[config.mk]
export PLATFORM = asap7
export DESIGN_NAME = date_counter
export DESIGN_NICKNAME = d
export VERILOG_FILES = /design/src/rtl/date_pkg.sv /design/src/rtl/date_counter_edge_sync.sv /design/src/rtl/date_counter.sv
export SDC_FILE = /design/constraint.sdc
export NUM_CORES = 1
export LEC_CHECK = 0
export BUFFER_PORTS_ARGS = -buffer_cell BUFx2_ASAP7_75t_R
export CORE_ASPECT_RATIO = 1.5
export CORE_UTILIZATION = 57
export CORNER = TC
export DETAILED_ROUTE_END_ITERATION = 16
export GPL_ROUTABILITY_DRIVEN = 0
export PLACE_DENSITY = 0.84
export RECOVER_POWER = 50
export SYNTH_ARGS = -nofsm -noshare
export SYNTH_HDL_FRONTEND = slang
export SYNTH_HIERARCHICAL = 1
export SYNTH_MINIMUM_KEEP_SIZE = 0
export SYNTH_SLANG_ARGS = --single-unit
export TNS_END_PERCENT = 1
[constraint.sdc]
# times in ps, capacitances in fF
create_clock -name clk -period 670 [get_ports clk]
set_clock_uncertainty 10 [all_clocks]
set_input_delay 100.5 -clock clk [delete_from_list [all_inputs] [get_ports clk]]
set_output_delay 100.5 -clock clk [all_outputs]
set_load 1 [all_outputs]
[src/rtl/date_pkg.sv]
// ============================================================================
// date_pkg : calendar widths, month codes and month-length lookup.
// Macro DATE_COUNTER_LEAP_YEAR_EN enables 29-day February. Rev 1.0
// ============================================================================
`default_nettype none

package date_pkg;

  localparam int DAY_W   = 5;
  localparam int MONTH_W = 4;
  localparam int YEAR_W  = 7;

  localparam logic [MONTH_W-1:0] JAN = 4'd1;
  localparam logic [MONTH_W-1:0] FEB = 4'd2;
  localparam logic [MONTH_W-1:0] MAR = 4'd3;
  localparam logic [MONTH_W-1:0] APR = 4'd4;
  localparam logic [MONTH_W-1:0] MAY = 4'd5;
  localparam logic [MONTH_W-1:0] JUN = 4'd6;
  localparam logic [MONTH_W-1:0] JUL = 4'd7;
  localparam logic [MONTH_W-1:0] AUG = 4'd8;
  localparam logic [MONTH_W-1:0] SEP = 4'd9;
  localparam logic [MONTH_W-1:0] OCT = 4'd10;
  localparam logic [MONTH_W-1:0] NOV = 4'd11;
  localparam logic [MONTH_W-1:0] DEC = 4'd12;

  localparam logic [DAY_W-1:0]   RST_DAY   = 5'd1;
  localparam logic [MONTH_W-1:0] RST_MONTH = JAN;

`ifdef DATE_COUNTER_LEAP_YEAR_EN
  localparam bit LEAP_EN = 1'b1;
`else
  localparam bit LEAP_EN = 1'b0;
`endif

  // Returns 0 for an out-of-range month so any day compares as invalid.
  function automatic logic [DAY_W-1:0] days_in_month(
    input logic [MONTH_W-1:0] month,
    input logic [YEAR_W-1:0]  year
  );
    logic [DAY_W-1:0] days;
    days = 5'd0;
    case (month)
      JAN, MAR, MAY, JUL, AUG, OCT, DEC: days = 5'd31;
      APR, JUN, SEP, NOV:                days = 5'd30;
      FEB: days = (LEAP_EN && (year[1:0] == 2'b00)) ? 5'd29 : 5'd28;
      default:                           days = 5'd0;
    endcase
    return days;
  endfunction

endpackage

`default_nettype wire

[src/rtl/date_counter_edge_sync.sv]
// ============================================================================
// edge_sync : STAGES-flop synchroniser followed by a rising-edge detector.
// Rev 1.0
// ============================================================================
`default_nettype none

module edge_sync #(
  parameter int STAGES = 2
) (
  input  logic clk,
  input  logic rst,
  input  logic i_async,
  output logic o_rise
);

  logic [STAGES-1:0] r_sync;
  logic [STAGES:0]   r_valid;
  logic              r_prev;

  // r_valid masks the edge detector until both the chain output and r_prev
  // hold genuine post-reset samples, so a level already high at reset
  // release is not mistaken for a new rising edge.
  always_ff @(posedge clk) begin
    if (rst) begin
      r_sync  <= '0;
      r_valid <= '0;
      r_prev  <= 1'b0;
    end else begin
      r_sync  <= {r_sync[STAGES-2:0], i_async};
      r_valid <= {r_valid[STAGES-1:0], 1'b1};
      r_prev  <= r_sync[STAGES-1];
    end
  end

  assign o_rise = r_sync[STAGES-1] & ~r_prev & r_valid[STAGES];

endmodule

`default_nettype wire

[src/rtl/date_counter.sv]
// ============================================================================
// date_counter : day/month/year (2000-2099) calendar advanced by the hours
// counter rollover, with validated date load. Option: DATE_COUNTER_LEAP_YEAR_EN.
// Rev 1.0
// ============================================================================
`default_nettype none

module date_counter
  import date_pkg::*;
#(
  parameter int SYNC_STAGES = 2,
  parameter int RST_YEAR    = 0
) (
  input  logic               clk,
  input  logic               rst,
  input  logic               i_inc_day,
  input  logic               i_set_valid,
  input  logic [DAY_W-1:0]   i_set_day,
  input  logic [MONTH_W-1:0] i_set_month,
  input  logic [YEAR_W-1:0]  i_set_year,
  output logic               o_set_ack,
  output logic               o_set_err,
  output logic [DAY_W-1:0]   o_day,
  output logic [MONTH_W-1:0] o_month,
  output logic [YEAR_W-1:0]  o_year,
  output logic               o_inc_century
);

  logic [DAY_W-1:0]   r_day;
  logic [MONTH_W-1:0] r_month;
  logic [YEAR_W-1:0]  r_year;
  logic               r_set_ack;
  logic               r_set_err;
  logic               r_inc_century;

  logic               w_adv;
  logic [DAY_W-1:0]   w_len;
  logic [DAY_W-1:0]   w_set_len;
  logic               w_set_ok;

  edge_sync #(
    .STAGES (SYNC_STAGES)
  ) u_edge_sync (
    .clk     (clk),
    .rst     (rst),
    .i_async (i_inc_day),
    .o_rise  (w_adv)
  );

  assign w_len     = days_in_month(r_month, r_year);
  assign w_set_len = days_in_month(i_set_month, i_set_year);

  assign w_set_ok = (i_set_month != 4'd0) && (i_set_month <= DEC) &&
                    (i_set_year <= 7'd99) &&
                    (i_set_day != 5'd0) && (i_set_day <= w_set_len);

  // An accepted load overrides and discards a coincident advance.
  always_ff @(posedge clk) begin
    if (rst) begin
      r_day         <= RST_DAY;
      r_month       <= RST_MONTH;
      r_year        <= YEAR_W'(RST_YEAR);
      r_set_ack     <= 1'b0;
      r_set_err     <= 1'b0;
      r_inc_century <= 1'b0;
    end else begin
      r_set_ack     <= 1'b0;
      r_set_err     <= 1'b0;
      r_inc_century <= 1'b0;
      if (i_set_valid && w_set_ok) begin
        r_day     <= i_set_day;
        r_month   <= i_set_month;
        r_year    <= i_set_year;
        r_set_ack <= 1'b1;
      end else begin
        if (i_set_valid) begin
          r_set_err <= 1'b1;
        end
        if (w_adv) begin
          if (r_day < w_len) begin
            r_day <= r_day + 1'b1;
          end else begin
            r_day <= RST_DAY;
            if (r_month == DEC) begin
              r_month <= JAN;
              if (r_year == 7'd99) begin
                r_year        <= '0;
                r_inc_century <= 1'b1;
              end else begin
                r_year <= r_year + 1'b1;
              end
            end else begin
              r_month <= r_month + 1'b1;
            end
          end
        end
      end
    end
  end

  assign o_day         = r_day;
  assign o_month       = r_month;
  assign o_year        = r_year;
  assign o_set_ack     = r_set_ack;
  assign o_set_err     = r_set_err;
  assign o_inc_century = r_inc_century;

endmodule

`default_nettype wire

[asap7_excerpts/config.mk]
# From asap7/config.mk (excerpt)
# The design's config.mk overrides what is set with ?=.
export DONT_USE_CELLS          = *x1p*_ASAP7* *xp*_ASAP7*
export DONT_USE_CELLS          += SDF* ICG*
export IO_PLACER_H             ?= M4
export IO_PLACER_V             ?= M5
export PLACE_DENSITY ?= 0.60
export MIN_ROUTING_LAYER       ?= M2
export MIN_CLK_ROUTING_LAYER   ?= M4
export MAX_ROUTING_LAYER       ?= M7
[asap7_excerpts/tech.lef]
# From asap7/lef/asap7_tech_1x_201209.lef (excerpt)
LAYER M1
  TYPE ROUTING ;
  DIRECTION VERTICAL ;
  PITCH 0.036 ;
  WIDTH 0.018 ;
END M1
LAYER M2
  TYPE ROUTING ;
  DIRECTION HORIZONTAL ;
  WIDTH 0.018 ;
  PITCH 0.045 0.036 ;
END M2
LAYER M3
  TYPE ROUTING ;
  DIRECTION VERTICAL ;
  PITCH 0.036 ;
  WIDTH 0.018 ;
END M3
LAYER M4
  TYPE ROUTING ;
  DIRECTION HORIZONTAL ;
  PITCH 0.048 ;
  WIDTH 0.024 ;
END M4
LAYER M5
  TYPE ROUTING ;
  DIRECTION VERTICAL ;
  PITCH 0.048 ;
  WIDTH 0.024 ;
END M5
LAYER M6
  TYPE ROUTING ;
  DIRECTION HORIZONTAL ;
  PITCH 0.064 ;
  WIDTH 0.032 ;
END M6
LAYER M7
  TYPE ROUTING ;
  DIRECTION VERTICAL ;
  PITCH 0.064 ;
  WIDTH 0.032 ;
  TYPE ROUTING ;
  DIRECTION VERTICAL ;
END M7
# From asap7/lef/asap7sc7p5t_28_R_1x_220121a.lef (excerpt)
SITE asap7sc7p5t
  CLASS CORE ;
  SIZE 0.054 BY 0.270 ;
END asap7sc7p5t
[asap7_excerpts/setRC.tcl]
# From asap7/setRC.tcl (excerpt)
# kohm/um and fF/um, for estimates until the routed wires are extracted.
set_layer_rc -layer M2 -resistance 4.62311E-02 -capacitance 1.84542E-01
set_layer_rc -layer M3 -resistance 3.63251E-02 -capacitance 1.53955E-01
set_layer_rc -layer M4 -resistance 2.03083E-02 -capacitance 1.89434E-01
set_layer_rc -layer M5 -resistance 1.93005E-02 -capacitance 1.71593E-01
set_layer_rc -layer M6 -resistance 1.18619E-02 -capacitance 1.76146E-01
set_layer_rc -layer M7 -resistance 1.25311E-02 -capacitance 1.47030E-01
set_wire_rc -signal -resistance 3.23151E-02 -capacitance 1.73323E-01
set_wire_rc -clock -resistance 5.13971E-02 -capacitance 1.44549E-01
[asap7_excerpts/cells.lib]
/* Excerpt of the cell library that the flow read, with its values unchanged. Cells: for some kinds
   of gate, the type with the most total area after synthesis of the first run. Some cells of the
   worst setup path after synthesis of the first run are included. Delay tables are given for some
   arcs of that path, cut to the rows and columns near its slews and loads. Where several tables fit
   an arc's edges, the slowest sets its delay; tables that set no delay on this path are left out.
   The other tables are samples, cut to their first index points. Units and nominal conditions, the
   same in each file, are given once. Other cells, attributes and tables are omitted. */
/* asap7/lib/NLDM/asap7sc7p5t_AO_RVT_TT_nldm_211120.lib.gz */
library (asap7sc7p5t_AO_RVT_TT_nldm_211120) {
  delay_model : table_lookup;
  capacitive_load_unit (1,ff);
  leakage_power_unit : "1pW";
  time_unit : "1ps";
  voltage_unit : "1V";
  nom_temperature : 25;
  nom_voltage : 0.7;
  operating_conditions (PVT_0P7V_25C) {
    process : 1;
    temperature : 25;
    voltage : 0.7;
  }
  lu_table_template (delay_template_7x7_x1) {
    variable_1 : input_net_transition;
    variable_2 : total_output_net_capacitance;
  }
  cell (AOI211x1_ASAP7_75t_R) {
    area : 0.17496;
    pin (Y) {
      direction : output;
      function : "(!A1 * !B * !C) + (!A2 * !B * !C)";
      max_capacitance : 46.08;
      timing () {
        related_pin : "B";
        timing_sense : negative_unate;
        timing_type : combinational;
        when : "(!A1 * A2 * !C)";
        cell_rise (delay_template_7x7_x1) {
          index_1 ("10, 20, 40");
          index_2 ("0.72, 1.44, 2.88");
          values ( \
            "14.2052, 18.4741, 26.8964", \
            "16.6929, 21.0094, 29.4314", \
            "20.1938, 25.3675, 34.4912" \
          );
        }
      }
    }
    pin (A1) {
      direction : input;
      capacitance : 0.821352;
      rise_capacitance : 0.813361;
      fall_capacitance : 0.821352;
    }
    pin (A2) {
      direction : input;
      capacitance : 0.905058;
      rise_capacitance : 0.889274;
      fall_capacitance : 0.905058;
    }
    pin (B) {
      direction : input;
      capacitance : 0.880672;
      rise_capacitance : 0.866963;
      fall_capacitance : 0.880672;
    }
    pin (C) {
      direction : input;
      capacitance : 0.96419;
      rise_capacitance : 0.96419;
      fall_capacitance : 0.96351;
    }
  }
}
/* asap7/lib/NLDM/asap7sc7p5t_INVBUF_RVT_TT_nldm_220122.lib.gz */
library (asap7sc7p5t_INVBUF_RVT_TT_nldm_211120) {
  lu_table_template (delay_template_7x7_x1) {
    variable_1 : input_net_transition;
    variable_2 : total_output_net_capacitance;
  }
  power_lut_template (power_template_7x7_x1) {
    variable_1 : input_transition_time;
    variable_2 : total_output_net_capacitance;
  }
  cell (BUFx2_ASAP7_75t_R) {
    area : 0.0729;
    pin (Y) {
      direction : output;
      function : "A";
      max_capacitance : 92.16;
      timing () {
        related_pin : "A";
        timing_sense : positive_unate;
        timing_type : combinational;
        cell_fall (delay_template_7x7_x1) {
          index_1 ("5, 10, 20, 40");
          index_2 ("2.88, 5.76, 11.52");
          values ( \
            "21.5177, 26.7805, 36.4587", \
            "23.2247, 28.4881, 38.1668", \
            "26.8191, 32.0155, 41.7962", \
            "33.4216, 38.7057, 48.4234" \
          );
        }
      }
    }
    pin (A) {
      direction : input;
      capacitance : 0.534279;
      rise_capacitance : 0.534279;
      fall_capacitance : 0.53423;
    }
  }
  cell (INVx1_ASAP7_75t_R) {
    area : 0.04374;
    leakage_power () {
      value : 51.1588;
    }
    pin (Y) {
      direction : output;
      function : "!A";
      max_capacitance : 46.08;
      internal_power () {
        related_pin : "A";
        rise_power (power_template_7x7_x1) {
          index_1 ("5, 10");
          index_2 ("0.72, 1.44, 2.88");
          values ( \
            "0.121576, 0.124757, 0.126906", \
            "0.116237, 0.119238, 0.120157" \
          );
        }
      }
    }
    pin (A) {
      direction : input;
      capacitance : 0.619928;
      rise_capacitance : 0.619928;
      fall_capacitance : 0.619647;
    }
  }
}
/* asap7/lib/NLDM/asap7sc7p5t_OA_RVT_TT_nldm_211120.lib.gz */
library (asap7sc7p5t_OA_RVT_TT_nldm_211120) {
  cell (OAI21x1_ASAP7_75t_R) {
    area : 0.11664;
    leakage_power () {
      value : 140.085;
    }
    pin (Y) {
      direction : output;
      function : "(!A1 * !A2) + (!B)";
      max_capacitance : 46.08;
    }
    pin (A1) {
      direction : input;
      capacitance : 1.1124;
      rise_capacitance : 1.1124;
      fall_capacitance : 1.09705;
    }
    pin (A2) {
      direction : input;
      capacitance : 0.952497;
      rise_capacitance : 0.952497;
      fall_capacitance : 0.952422;
    }
    pin (B) {
      direction : input;
      capacitance : 1.25069;
      rise_capacitance : 1.24855;
      fall_capacitance : 1.25069;
    }
  }
}
/* asap7/lib/NLDM/asap7sc7p5t_SEQ_RVT_TT_nldm_220123.lib */
library (asap7sc7p5t_SEQ_RVT_TT_nldm_220123) {
  power_lut_template (passive_power_template_7x1) {
    variable_1 : input_transition_time;
  }
  cell (DFFHQNx1_ASAP7_75t_R) {
    area : 0.2916;
    leakage_power () {
      value : 229.737;
    }
    pin (QN) {
      direction : output;
      function : "IQN";
      max_capacitance : 46.08;
    }
    pin (CLK) {
      direction : input;
      capacitance : 0.474736;
      rise_capacitance : 0.474467;
      fall_capacitance : 0.474736;
      internal_power () {
        when : "(!D * !QN)";
        fall_power (passive_power_template_7x1) {
          index_1 ("5, 10");
          values ( \
            "0.573837, 0.570405" \
          );
        }
      }
    }
    pin (D) {
      direction : input;
      capacitance : 0.558822;
      rise_capacitance : 0.558822;
      fall_capacitance : 0.555706;
    }
    ff (IQN,IQNN) {
      clocked_on : "CLK";
      next_state : "!D";
    }
  }
}
/* asap7/lib/NLDM/asap7sc7p5t_SIMPLE_RVT_TT_nldm_211120.lib.gz */
library (asap7sc7p5t_SIMPLE_RVT_TT_nldm_211120) {
  lu_table_template (delay_template_7x7_x1) {
    variable_1 : input_net_transition;
    variable_2 : total_output_net_capacitance;
  }
  cell (AND3x1_ASAP7_75t_R) {
    area : 0.08748;
    pin (Y) {
      direction : output;
      function : "(A * B * C)";
      max_capacitance : 46.08;
      timing () {
        related_pin : "A";
        timing_sense : positive_unate;
        timing_type : combinational;
        cell_fall (delay_template_7x7_x1) {
          index_1 ("10, 20, 40");
          index_2 ("0.72, 1.44, 2.88");
          values ( \
            "15.6351, 18.288, 23.1611", \
            "18.9512, 21.6271, 26.5199", \
            "23.537, 26.3348, 31.3535" \
          );
        }
      }
    }
    pin (A) {
      direction : input;
      capacitance : 0.589755;
      rise_capacitance : 0.589102;
      fall_capacitance : 0.589755;
    }
    pin (B) {
      direction : input;
      capacitance : 0.553015;
      rise_capacitance : 0.553015;
      fall_capacitance : 0.541101;
    }
    pin (C) {
      direction : input;
      capacitance : 0.55229;
      rise_capacitance : 0.55229;
      fall_capacitance : 0.539277;
    }
  }
  cell (OR3x1_ASAP7_75t_R) {
    area : 0.08748;
    pin (Y) {
      direction : output;
      function : "(A) + (B) + (C)";
      max_capacitance : 46.08;
      timing () {
        related_pin : "B";
        timing_sense : positive_unate;
        timing_type : combinational;
        cell_fall (delay_template_7x7_x1) {
          index_1 ("5, 10, 20");
          index_2 ("1.44, 2.88, 5.76");
          values ( \
            "31.0292, 36.947, 47.2419", \
            "32.1562, 38.094, 48.3869", \
            "34.5532, 40.4876, 50.7821" \
          );
        }
      }
      timing () {
        related_pin : "C";
        timing_sense : positive_unate;
        timing_type : combinational;
        cell_fall (delay_template_7x7_x1) {
          index_1 ("5, 10");
          index_2 ("0.72, 1.44");
          values ( \
            "27.9606, 31.5357", \
            "29.074, 32.6708" \
          );
        }
      }
    }
    pin (A) {
      direction : input;
      capacitance : 0.591509;
      rise_capacitance : 0.591509;
      fall_capacitance : 0.589412;
    }
    pin (B) {
      direction : input;
      capacitance : 0.553062;
      rise_capacitance : 0.541743;
      fall_capacitance : 0.553062;
    }
    pin (C) {
      direction : input;
      capacitance : 0.553348;
      rise_capacitance : 0.540973;
      fall_capacitance : 0.553348;
    }
  }
  cell (XNOR2x2_ASAP7_75t_R) {
    area : 0.16038;
    leakage_power () {
      value : 236.537;
    }
    pin (Y) {
      direction : output;
      function : "(A * B) + (!A * !B)";
      max_capacitance : 92.16;
    }
    pin (A) {
      direction : input;
      capacitance : 0.972655;
      rise_capacitance : 0.968393;
      fall_capacitance : 0.972655;
    }
    pin (B) {
      direction : input;
      capacitance : 0.940348;
      rise_capacitance : 0.940348;
      fall_capacitance : 0.83577;
    }
  }
}
; ---- The excerpt's cells in the synthesized netlist of the first run
[synth_cells_by_type]
columns = cell_type, n, area_um2
row1 = DFFHQNx1, 28, 8.165
row2 = INVx1, 26, 1.137
row3 = OAI21x1, 9, 1.050
row4 = XNOR2x2, 6, 0.962
row5 = OR3x1, 8, 0.700
row6 = AND3x1, 7, 0.612
row7 = AOI211x1, 2, 0.350
row8 = BUFx2, 4, 0.292
row9 = other types (24), 83, 9.025
row10 = total, 173, 22.293

; ---- Slew, load and delay along the worst setup path after synthesis of the first run
; Ideal clock, no wire load.
[synth_launch]
path_kind = in2reg
port_arrival_ps = 100.5
[synth_arcs]
columns = cell_type, arc, edges, input_transition_ps, fanout, output_load_fF, arc_delay_ps
row1 = OR3x1, C to Y, fall to fall, 0.0, 1, 0.54, 26.0
row2 = AND3x1, C to Y, fall to fall, 10.8, 1, 0.47, 16.4
row3 = OR5x1, D to Y, fall to fall, 6.7, 2, 1.51, 50.0
row4 = OR2x2, A to Y, fall to fall, 22.1, 6, 3.01, 31.4
row5 = BUFx2, A to Y, fall to fall, 16.5, 10, 6.22, 31.6
row6 = AND3x1, A to Y, fall to fall, 25.2, 1, 0.55, 19.5
row7 = OR3x1, B to Y, fall to fall, 7.5, 6, 4.42, 43.0
row8 = AOI211x1, B to Y, fall to rise, 35.9, 1, 0.56, 18.4
row9 = AO21x1, B to Y, rise to rise, 22.0, 1, 0.56, 18.2
[synth_path_end]
arrival_time_ps = 354.9
required_time_ps = 639.9
slack_ps = 285.0

==> results of run 1 <==
[power groups by stage]
stage          clock, mW  combinational, mW  sequential, mW
3_5_place_dp           0             0.0253          0.0604
5_1_grt           0.0234             0.0264          0.0584
6_report          0.0219             0.0252          0.0581
3_3_place_gp           0             0.0248          0.0602
4_1_cts           0.0223             0.0254          0.0582
2_1_floorplan          0             0.0189          0.0594
[worst register-to-register path, delay by kind of cell (launching register included)]
| family | cells | stage delay, ps |
|---|---|---|
| AOI/OAI and AO/OA | 4 | 142 |
| and+or+nand+nor | 3 | 116 |
| DFF | 1 | 87 |
| xor gates and xnor gates | 1 | 35 |
[stage by stage]
stage / area [sq um] / utilization / hold WS, ps
2_1_floorplan: 22.3 / - / 34.9
3_3_place_gp: 26.3 / 0.684 / 35.4
3_5_place_dp: 26.3 / 0.684 / 36.7
4_1_cts: 26.6 / 0.693 / 36.4
5_1_grt: 26.5 / 0.691 / 36.9
6_report: 26.5 / 0.691 / 35.6
[cell usage in the layout, fill, tap and decap left out]
cell type	synthesis	final
AND2x2	7	7
AND2x4	1	1
AND3x1	7	7
AND4x1	2	2
AND5x2	1	1
AO21x1	9	9
AO221x1	1	1
AO22x1	1	1
AO22x2	2	2
AO32x1	8	8
AOI211x1	2	2
AOI21x1	1	1
BUFx2	4	41
BUFx4f	0	1
DFFHQNx1	28	28
INVx1	26	28
INVx3	2	1
INVx4	3	2
NAND2x1	4	4
NOR2x1	6	6
NOR3x1	1	1
OA211x2	5	5
OA21x2	5	5
OA22x2	2	2
OAI21x1	9	9
OR2x2	5	5
OR3x1	8	8
OR4x1	6	6
OR4x2	2	2
OR5x1	5	5
XNOR2x1	3	3
XNOR2x2	6	6
[area by class of cell]
| class | count | share of cell area |
|---|---|---|
| clock buffer | 4 | 0.0126 |
| inverter | 31 | 0.0555 |
| multi-input combinational | 109 | 0.458 |
| sequential | 28 | 0.308 |
| tap | 56 | 0.0616 |
| timing repair buffer | 38 | 0.104 |
[routing by layer]
layer | vias to the layer above | share of wire
M1 | 681 | -
M2 | 881 | 0.30
M3 | 81 | 0.56
M4 | 21 | 0.084
M5 | 0 | 0.047
M6 | 0 | 0
M7 | - | 0
[flip-flops by register name, indices dropped and copies added, names as in the netlist]
register	count
o_set_err	1
o_day	5
o_set_ack	1
o_year	7
o_month	4
u_edge_sync/r_prev	1
w_len	3
o_inc_century	1
u_edge_sync/r_valid	3
u_edge_sync/r_sync	2
[logic make-up after synthesis]
family	after synthesis	share of synthesized area
buffers and inverters	36	0.0889
XOR/XNOR	9	0.0667
AND/OR/NAND/NOR	55	0.245
AO/OA/AOI/OAI	45	0.233
flip-flops	28	0.366
[worst max-delay path by stage]
stage,endpoint,slack [ps],cells after the start
2_1_floorplan,w_len[0],285,9
4_1_cts,o_year[2],274,8
3_5_place_dp,w_len[0],245,9
6_report,o_year[2],269,8
3_3_place_gp,w_len[0],251,9
5_1_grt,o_year[2],258,8
==> metrics.md, run 1 <==
| Metric | Value |
|---|---|
| Status | `completed` |
| Vias in the first global route | `1,722` |
| Yosys Warn Count | `33` |
| Reg-to-reg endpoint | `o_year[2]` |
| Gr busiest metal | `M3` |
| Num CTS Buffers | `3` |
| Family with the most delay on the worst path | `compound AO/OA/AOI/OAI gates` |
| Worst path max stage delay | `87 ps` |
| Sequential power share | `0.552` |
| GR Overflow Total | `0` |
| DRT Pass-1 Iters | `4` |
| Worst Hold End | `u_edge_sync/r_sync[1]` |
| Setup violators final | `0` |
| Fraction of layout cells with a size suffix above 1 | `0.386` |
| Die Wd | `7.11 um` |
| Yosys top cell by area | `DFFHQNx1` |
| Critical Path Source Type | `flop` |
| Clock Sinks | `28` |
| Final-report max-slew violation count | `0` |
| M4 GRT Util | `0.0257` |
| CTS H-tree lvls | `1` |
| Hold Crit Start | `u_edge_sync/r_sync[0]` |
| CP Cell Sequence | `NAND2x1, OR4x1, OA211x2, OAI21x1, OR4x1, AOI211x1, XNOR2x2, AO32x1` |
| Cell internal pwr | `0.0742 mW` |
| Unrepaired setup endpoints after global routing | `no` |
| Most common cell in the netlist | `DFFHQNx1` |
| M4 wire len | `37 um` |
| Die H | `9.66 um` |
| M2 wire length | `134 um` |
| Slew @ Worst Pin | `76.9 ps` |
| Leakage power | `21.8 nW` |
| Worst setup path category | `reg2reg` |
| Fin cells | `266` |
| GRT Total Usage | `0.0823` |
| Number of synthesized register bits | `28` |
| Hold Path Depth | `1` |
| Worst min path class | `reg2reg` |
| Ranking of synthesized cells by area | `DFFHQNx1 37%, INVx1 5.1%, OAI21x1 4.7%, XNOR2x2 4.3%, AO32x1 4.2%` |
| FF+latch area | `8.16 sq um` |
| Rel. slew slack | `0.760` |
| Setup ws final | `269 ps` |
| Antenna Violating Nets Remaining | `0` |
| Worst-Skew Late Latency | `52 ps` |
| Critical R2R Launch | `o_day[2]` |
| Top cell types by occurrence after synthesis | `28 x DFFHQNx1, 26 x INVx1, 9 x AO21x1, 9 x OAI21x1` |
| Nets@finish | `231` |
| Tot Pwr | `0.105 mW` |
| # rows | `28` |
| I/O Pins | `39` |
| CTS tree | `done` |
| Vias | `1,664` |
| Netlist cell types | `32` |
| Async SR Flop Fraction | `0` |
| Starting DRC count in detailed routing | `16` |
| Maxcap violations | `0` |
| FMAX | `2490 MHz` |
| Clock Power Share | `0.209` |
| CTS resizes | `0` |
| Synth Flop Type | `DFFHQNx1` |
| Worst Setup End Kind | `flop` |
| Number of remaining DRC errors | `0` |
| Fillers | `221` |
| Worst-path fanout max | `10` |
| Clock transition at path regs | `47 ps` |
| Synthesized area | `22.3 sq um` |
| Post-CTS setup buffers | `0` |
| Final Hold Vio Count | `0` |
| CP required | `700 ps` |
| DR WL/cell | `1.67 um` |
| P_sw | `0.0310 mW` |
| Most frequent CP cell | `OR4x1` |
| Net count after synthesis | `193` |
| Multi-input logic area | `12.1 sq um` |
| Crit path max-delay cell type | `DFFHQNx1` |
| Cts hold-fix bufs | `0` |
| Pwr Density | `3970 nW/um^2` |
| Area of the die | `68.6 sq um` |
| Core Region | `38.4 sq um` |
| Routing usage on M3 | `0.201` |
| M3 wire length | `249 um` |
| Starting Density | `0.581` |
| Setup TNS | `0 ps` |
| Max VDD drop | `1.46 mV` |
| Largest net degree at the start of global routing | `16` |
| Clock buffer depth | `2` |
| CP startpoint | `o_day[2]` |
| M2 Resource Use GR | `0.137` |
| Sw frac | `0.294` |
| CP bufs+invs | `0` |
| Syn_area_per_cell | `0.129 sq um` |
| Final period utilization | `0.599` |
| Post-synth top area share | `0.366` |
| Global-route wire length before repair | `719 um` |
| Total wire length | `443 um` |
| Worst slack, placed | `245 ps` |
| Ant. Diodes | `0` |
| Clock Tree Root | `BUFx2` |
| R2R cell count | `8` |
| Seq/Total Area, Yosys | `0.366` |
| Dpl hpwl | `367 um` |
| Input/output buffers | `38` |
| Synth-to-Final Area Change | `19.0%` |
| FF-to-FF setup slack | `269 ps` |
| Min cycle time layout | `401 ps` |
| CP arrival | `432 ps` |
| Mapped Cells | `173` |
| Comb pwr share | `0.239` |
| Dpl cells | `262` |
| Via density | `6.26` |
(Power assumes the default switching activity.)
==> inputs of run 2 (changes only) <==
--- a/config.mk
+++ b/config.mk
@@ -7,11 +7,11 @@
 export LEC_CHECK = 0
 export BUFFER_PORTS_ARGS = -buffer_cell BUFx2_ASAP7_75t_R
 export CORE_ASPECT_RATIO = 1.5
-export CORE_UTILIZATION = 57
+export CORE_UTILIZATION = 49
 export CORNER = TC
 export DETAILED_ROUTE_END_ITERATION = 16
 export GPL_ROUTABILITY_DRIVEN = 0
-export PLACE_DENSITY = 0.84
+export PLACE_DENSITY = 0.77
 export RECOVER_POWER = 50
 export SYNTH_ARGS = -nofsm -noshare
 export SYNTH_HDL_FRONTEND = slang
==> constraint.sdc (replaced) <==
# times in ps, capacitances in fF
create_clock -name clk -period 346 [get_ports clk]
set_clock_uncertainty 10 [all_clocks]
set_input_delay 51.9 -clock clk [delete_from_list [all_inputs] [get_ports clk]]
set_output_delay 51.9 -clock clk [all_outputs]
set_load 1 [all_outputs]
==> metrics.md, run 2 (synthesis results as in run 1) <==
| Metric | Value |
|---|---|
| Cell internal pwr | `0.146 mW (+97%)` |
| Clock Sinks | `28 (unchanged)` |
| Final core utilization | `0.641 (-0.0502)` |
| Fillers | `267 (+21%)` |
| Core Region | `44.2 sq um (+15%)` |
| Die Wd | `7.51 um (+5.6%)` |
| Input/output buffers | `38 (unchanged)` |
| Worst min path class | `in2reg` |
| Maxcap violations | `0 (unchanged)` |
| Final-report max-slew violation count | `0 (unchanged)` |
| Ant. Diodes | `0 (unchanged)` |
| Die H | `10.3 um (+6.2%)` |
| Global-route wire length before repair | `735 um (+2.2%)` |
| Fin cells | `289 (+8.6%)` |
| Synth-to-Final Area Change | `27.0%` |
| Dpl hpwl | `361 um (-1.5%)` |
| Vias in the first global route | `1,808 (+5.0%)` |
| Area of the die | `77.0 sq um (+12%)` |
| Setup violators final | `0 (unchanged)` |
| Final period utilization | `0.993 (+0.394)` |
| Worst slack, placed | `-2.92 ps (-248 ps)` |
| Num CTS Buffers | `3 (unchanged)` |
| Vias | `1,775 (+6.7%)` |
| Clock Tree Root | `BUFx2` |
| Slew @ Worst Pin | `70.1 ps (-6.79 ps)` |
| Min cycle time layout | `344 ps (-57.8 ps)` |
| GRT Total Usage | `0.0705 (-0.0118)` |
| Sw frac | `0.294 (-0.000879)` |
| Tot Pwr | `0.207 mW (+96%)` |
| Worst-Skew Late Latency | `53 ps (about the same)` |
| Leakage power | `24.7 nW (+13%)` |
| FMAX | `2910 MHz (+17%)` |
| Commonest non-fill, non-tap cell in the layout | `BUFx2` |
| Worst-path fanout max | `5 (-5)` |
| Comb pwr share | `0.265 (+0.026)` |
| Via density | `6.14 (-1.8%)` |
| Worst Setup End Kind | `flop` |
| Antenna Violating Nets Remaining | `0 (unchanged)` |
| Starting DRC count in detailed routing | `37 (+21)` |
| Total wire length | `439 um (-0.90%)` |
| Status | `completed` |
| Sequential power share | `0.542 (-0.010)` |
| P_sw | `0.0607 mW (+96%)` |
| Rel. slew slack | `0.781 (+0.0212)` |
| CTS H-tree lvls | `1 (unchanged)` |
| Largest register FFs | `7 (unchanged)` |
| Clock Power Share | `0.192 (-0.017)` |
| Unrepaired setup endpoints after global routing | `yes` |
| Number of remaining DRC errors | `0 (unchanged)` |
| Worst setup path category | `reg2reg` |
| Final Hold Vio Count | `0 (unchanged)` |
| Clock transition at path regs | `49 ps (+2 ps)` |
| Pwr Density | `7300 nW/um^2 (+84%)` |
| M4 GRT Util | `0.0216 (-0.00416)` |
| Nets@finish | `250 (+8.2%)` |
| Clock buffer depth | `2 (unchanged)` |
| Critical Path Source Type | `flop` |
| # rows | `30 (+7.1%)` |
| DR WL/cell | `1.52 um (-8.8%)` |
| Routing usage on M3 | `0.168 (-0.0326)` |
| M2 Resource Use GR | `0.119 (-0.0184)` |
| CP required | `378 ps (-322 ps)` |
| Starting Density | `0.505 (-0.0763)` |
| CTS tree | `done` |
| Max VDD drop | `3.06 mV (+110%)` |
| Largest net degree at the start of global routing | `16 (unchanged)` |
| CP arrival | `376 ps (-56 ps)` |
| Most frequent cells in the layout | `46 x BUFx2, 27 x DFFHQNx1, 26 x INVx1` |
| Fraction of layout cells with a size suffix above 1 | `0.459 (+0.0728)` |
| I/O Pins | `39 (unchanged)` |
| DRT Pass-1 Iters | `2 (-2)` |
| Gr busiest metal | `M3` |
| Dpl cells | `281 (+7.3%)` |
| GR Overflow Total | `0 (unchanged)` |
| Setup ws final | `2.33 ps (-266 ps)` |
[run 2: cell types whose count changed in the layout (fill, tap and decap cells not counted), sizes merged]
cell,delta
BUF,+19
[run 2: routing by layer]
layer / share of wire / wire, um
M2: 0.33 / 143
M3: 0.55 / 243
M4: 0.075 / 33
M5: 0.046 / 20
M6: 0 / 0
M7: 0 / 0
[run 2: path summary, 6_finish.rpt]
check	start	to	slack, ps	cells after the start
min	i_set_year[6]	o_year[6]	3	2
min reg2reg	u_edge_sync/r_sync[0]	u_edge_sync/r_sync[1]	34	1
max	o_day[3]	w_len[3]	2	9
max reg2reg	o_day[3]	w_len[3]	2	9
[run 2: per-stage QoR]
stage                     hold slack (ps)  area (sq um)  setup TNS [ps]
after floorplan                      34.7          22.3           -11.7
after global placement               35.4          27.8           -1.44
after detailed placement             35.6          27.8           -7.22
after CTS                            2.58          28.2               0
after global routing                0.706          28.3           -4.55
final                                2.64          28.3               0
[run 2: layout make-up]
class / instances / area [sq um] / share of cell area
multi-input combinational: 109 / 12.1 / 0.428
sequential: 28 / 8.18 / 0.289
timing repair buffer: 57 / 4.43 / 0.157
tap: 60 / 1.75 / 0.0618
inverter: 31 / 1.55 / 0.0546
clock buffer: 4 / 0.292 / 0.0103
[run 2: power by group through the flow]
| stage | clock network [mW] | logic [mW] | registers (mW) |
|---|---|---|---|
| 2_1_floorplan | 0 | 0.0366 | 0.115 |
| 3_3_place_gp | 0 | 0.0543 | 0.116 |
| 3_5_place_dp | 0 | 0.0546 | 0.116 |
| 4_1_cts | 0.0400 | 0.0552 | 0.112 |
| 5_1_grt | 0.0426 | 0.0575 | 0.113 |
| 6_report | 0.0397 | 0.0548 | 0.112 |
[run 2: repair_timing]
item                                    4_1_cts  5_1_grt
hold buffers                                  2        1
endpoints found under the hold margin         2        1
endpoints found under the setup margin        1        6
pin swaps                                     1        3
gates resized for setup                       1        1
setup buffers                                 0        1
[run 2: critical path, stage by stage, from the launching register on]
cell	delay (ps)
DFFHQNx1	76
NAND2x1	17
OR4x1	38
OA211x2	40
OAI21x1	23
BUFx6f	24
XNOR2x2	34
AO21x2	30
OAI21x1	17
OA22x2	25
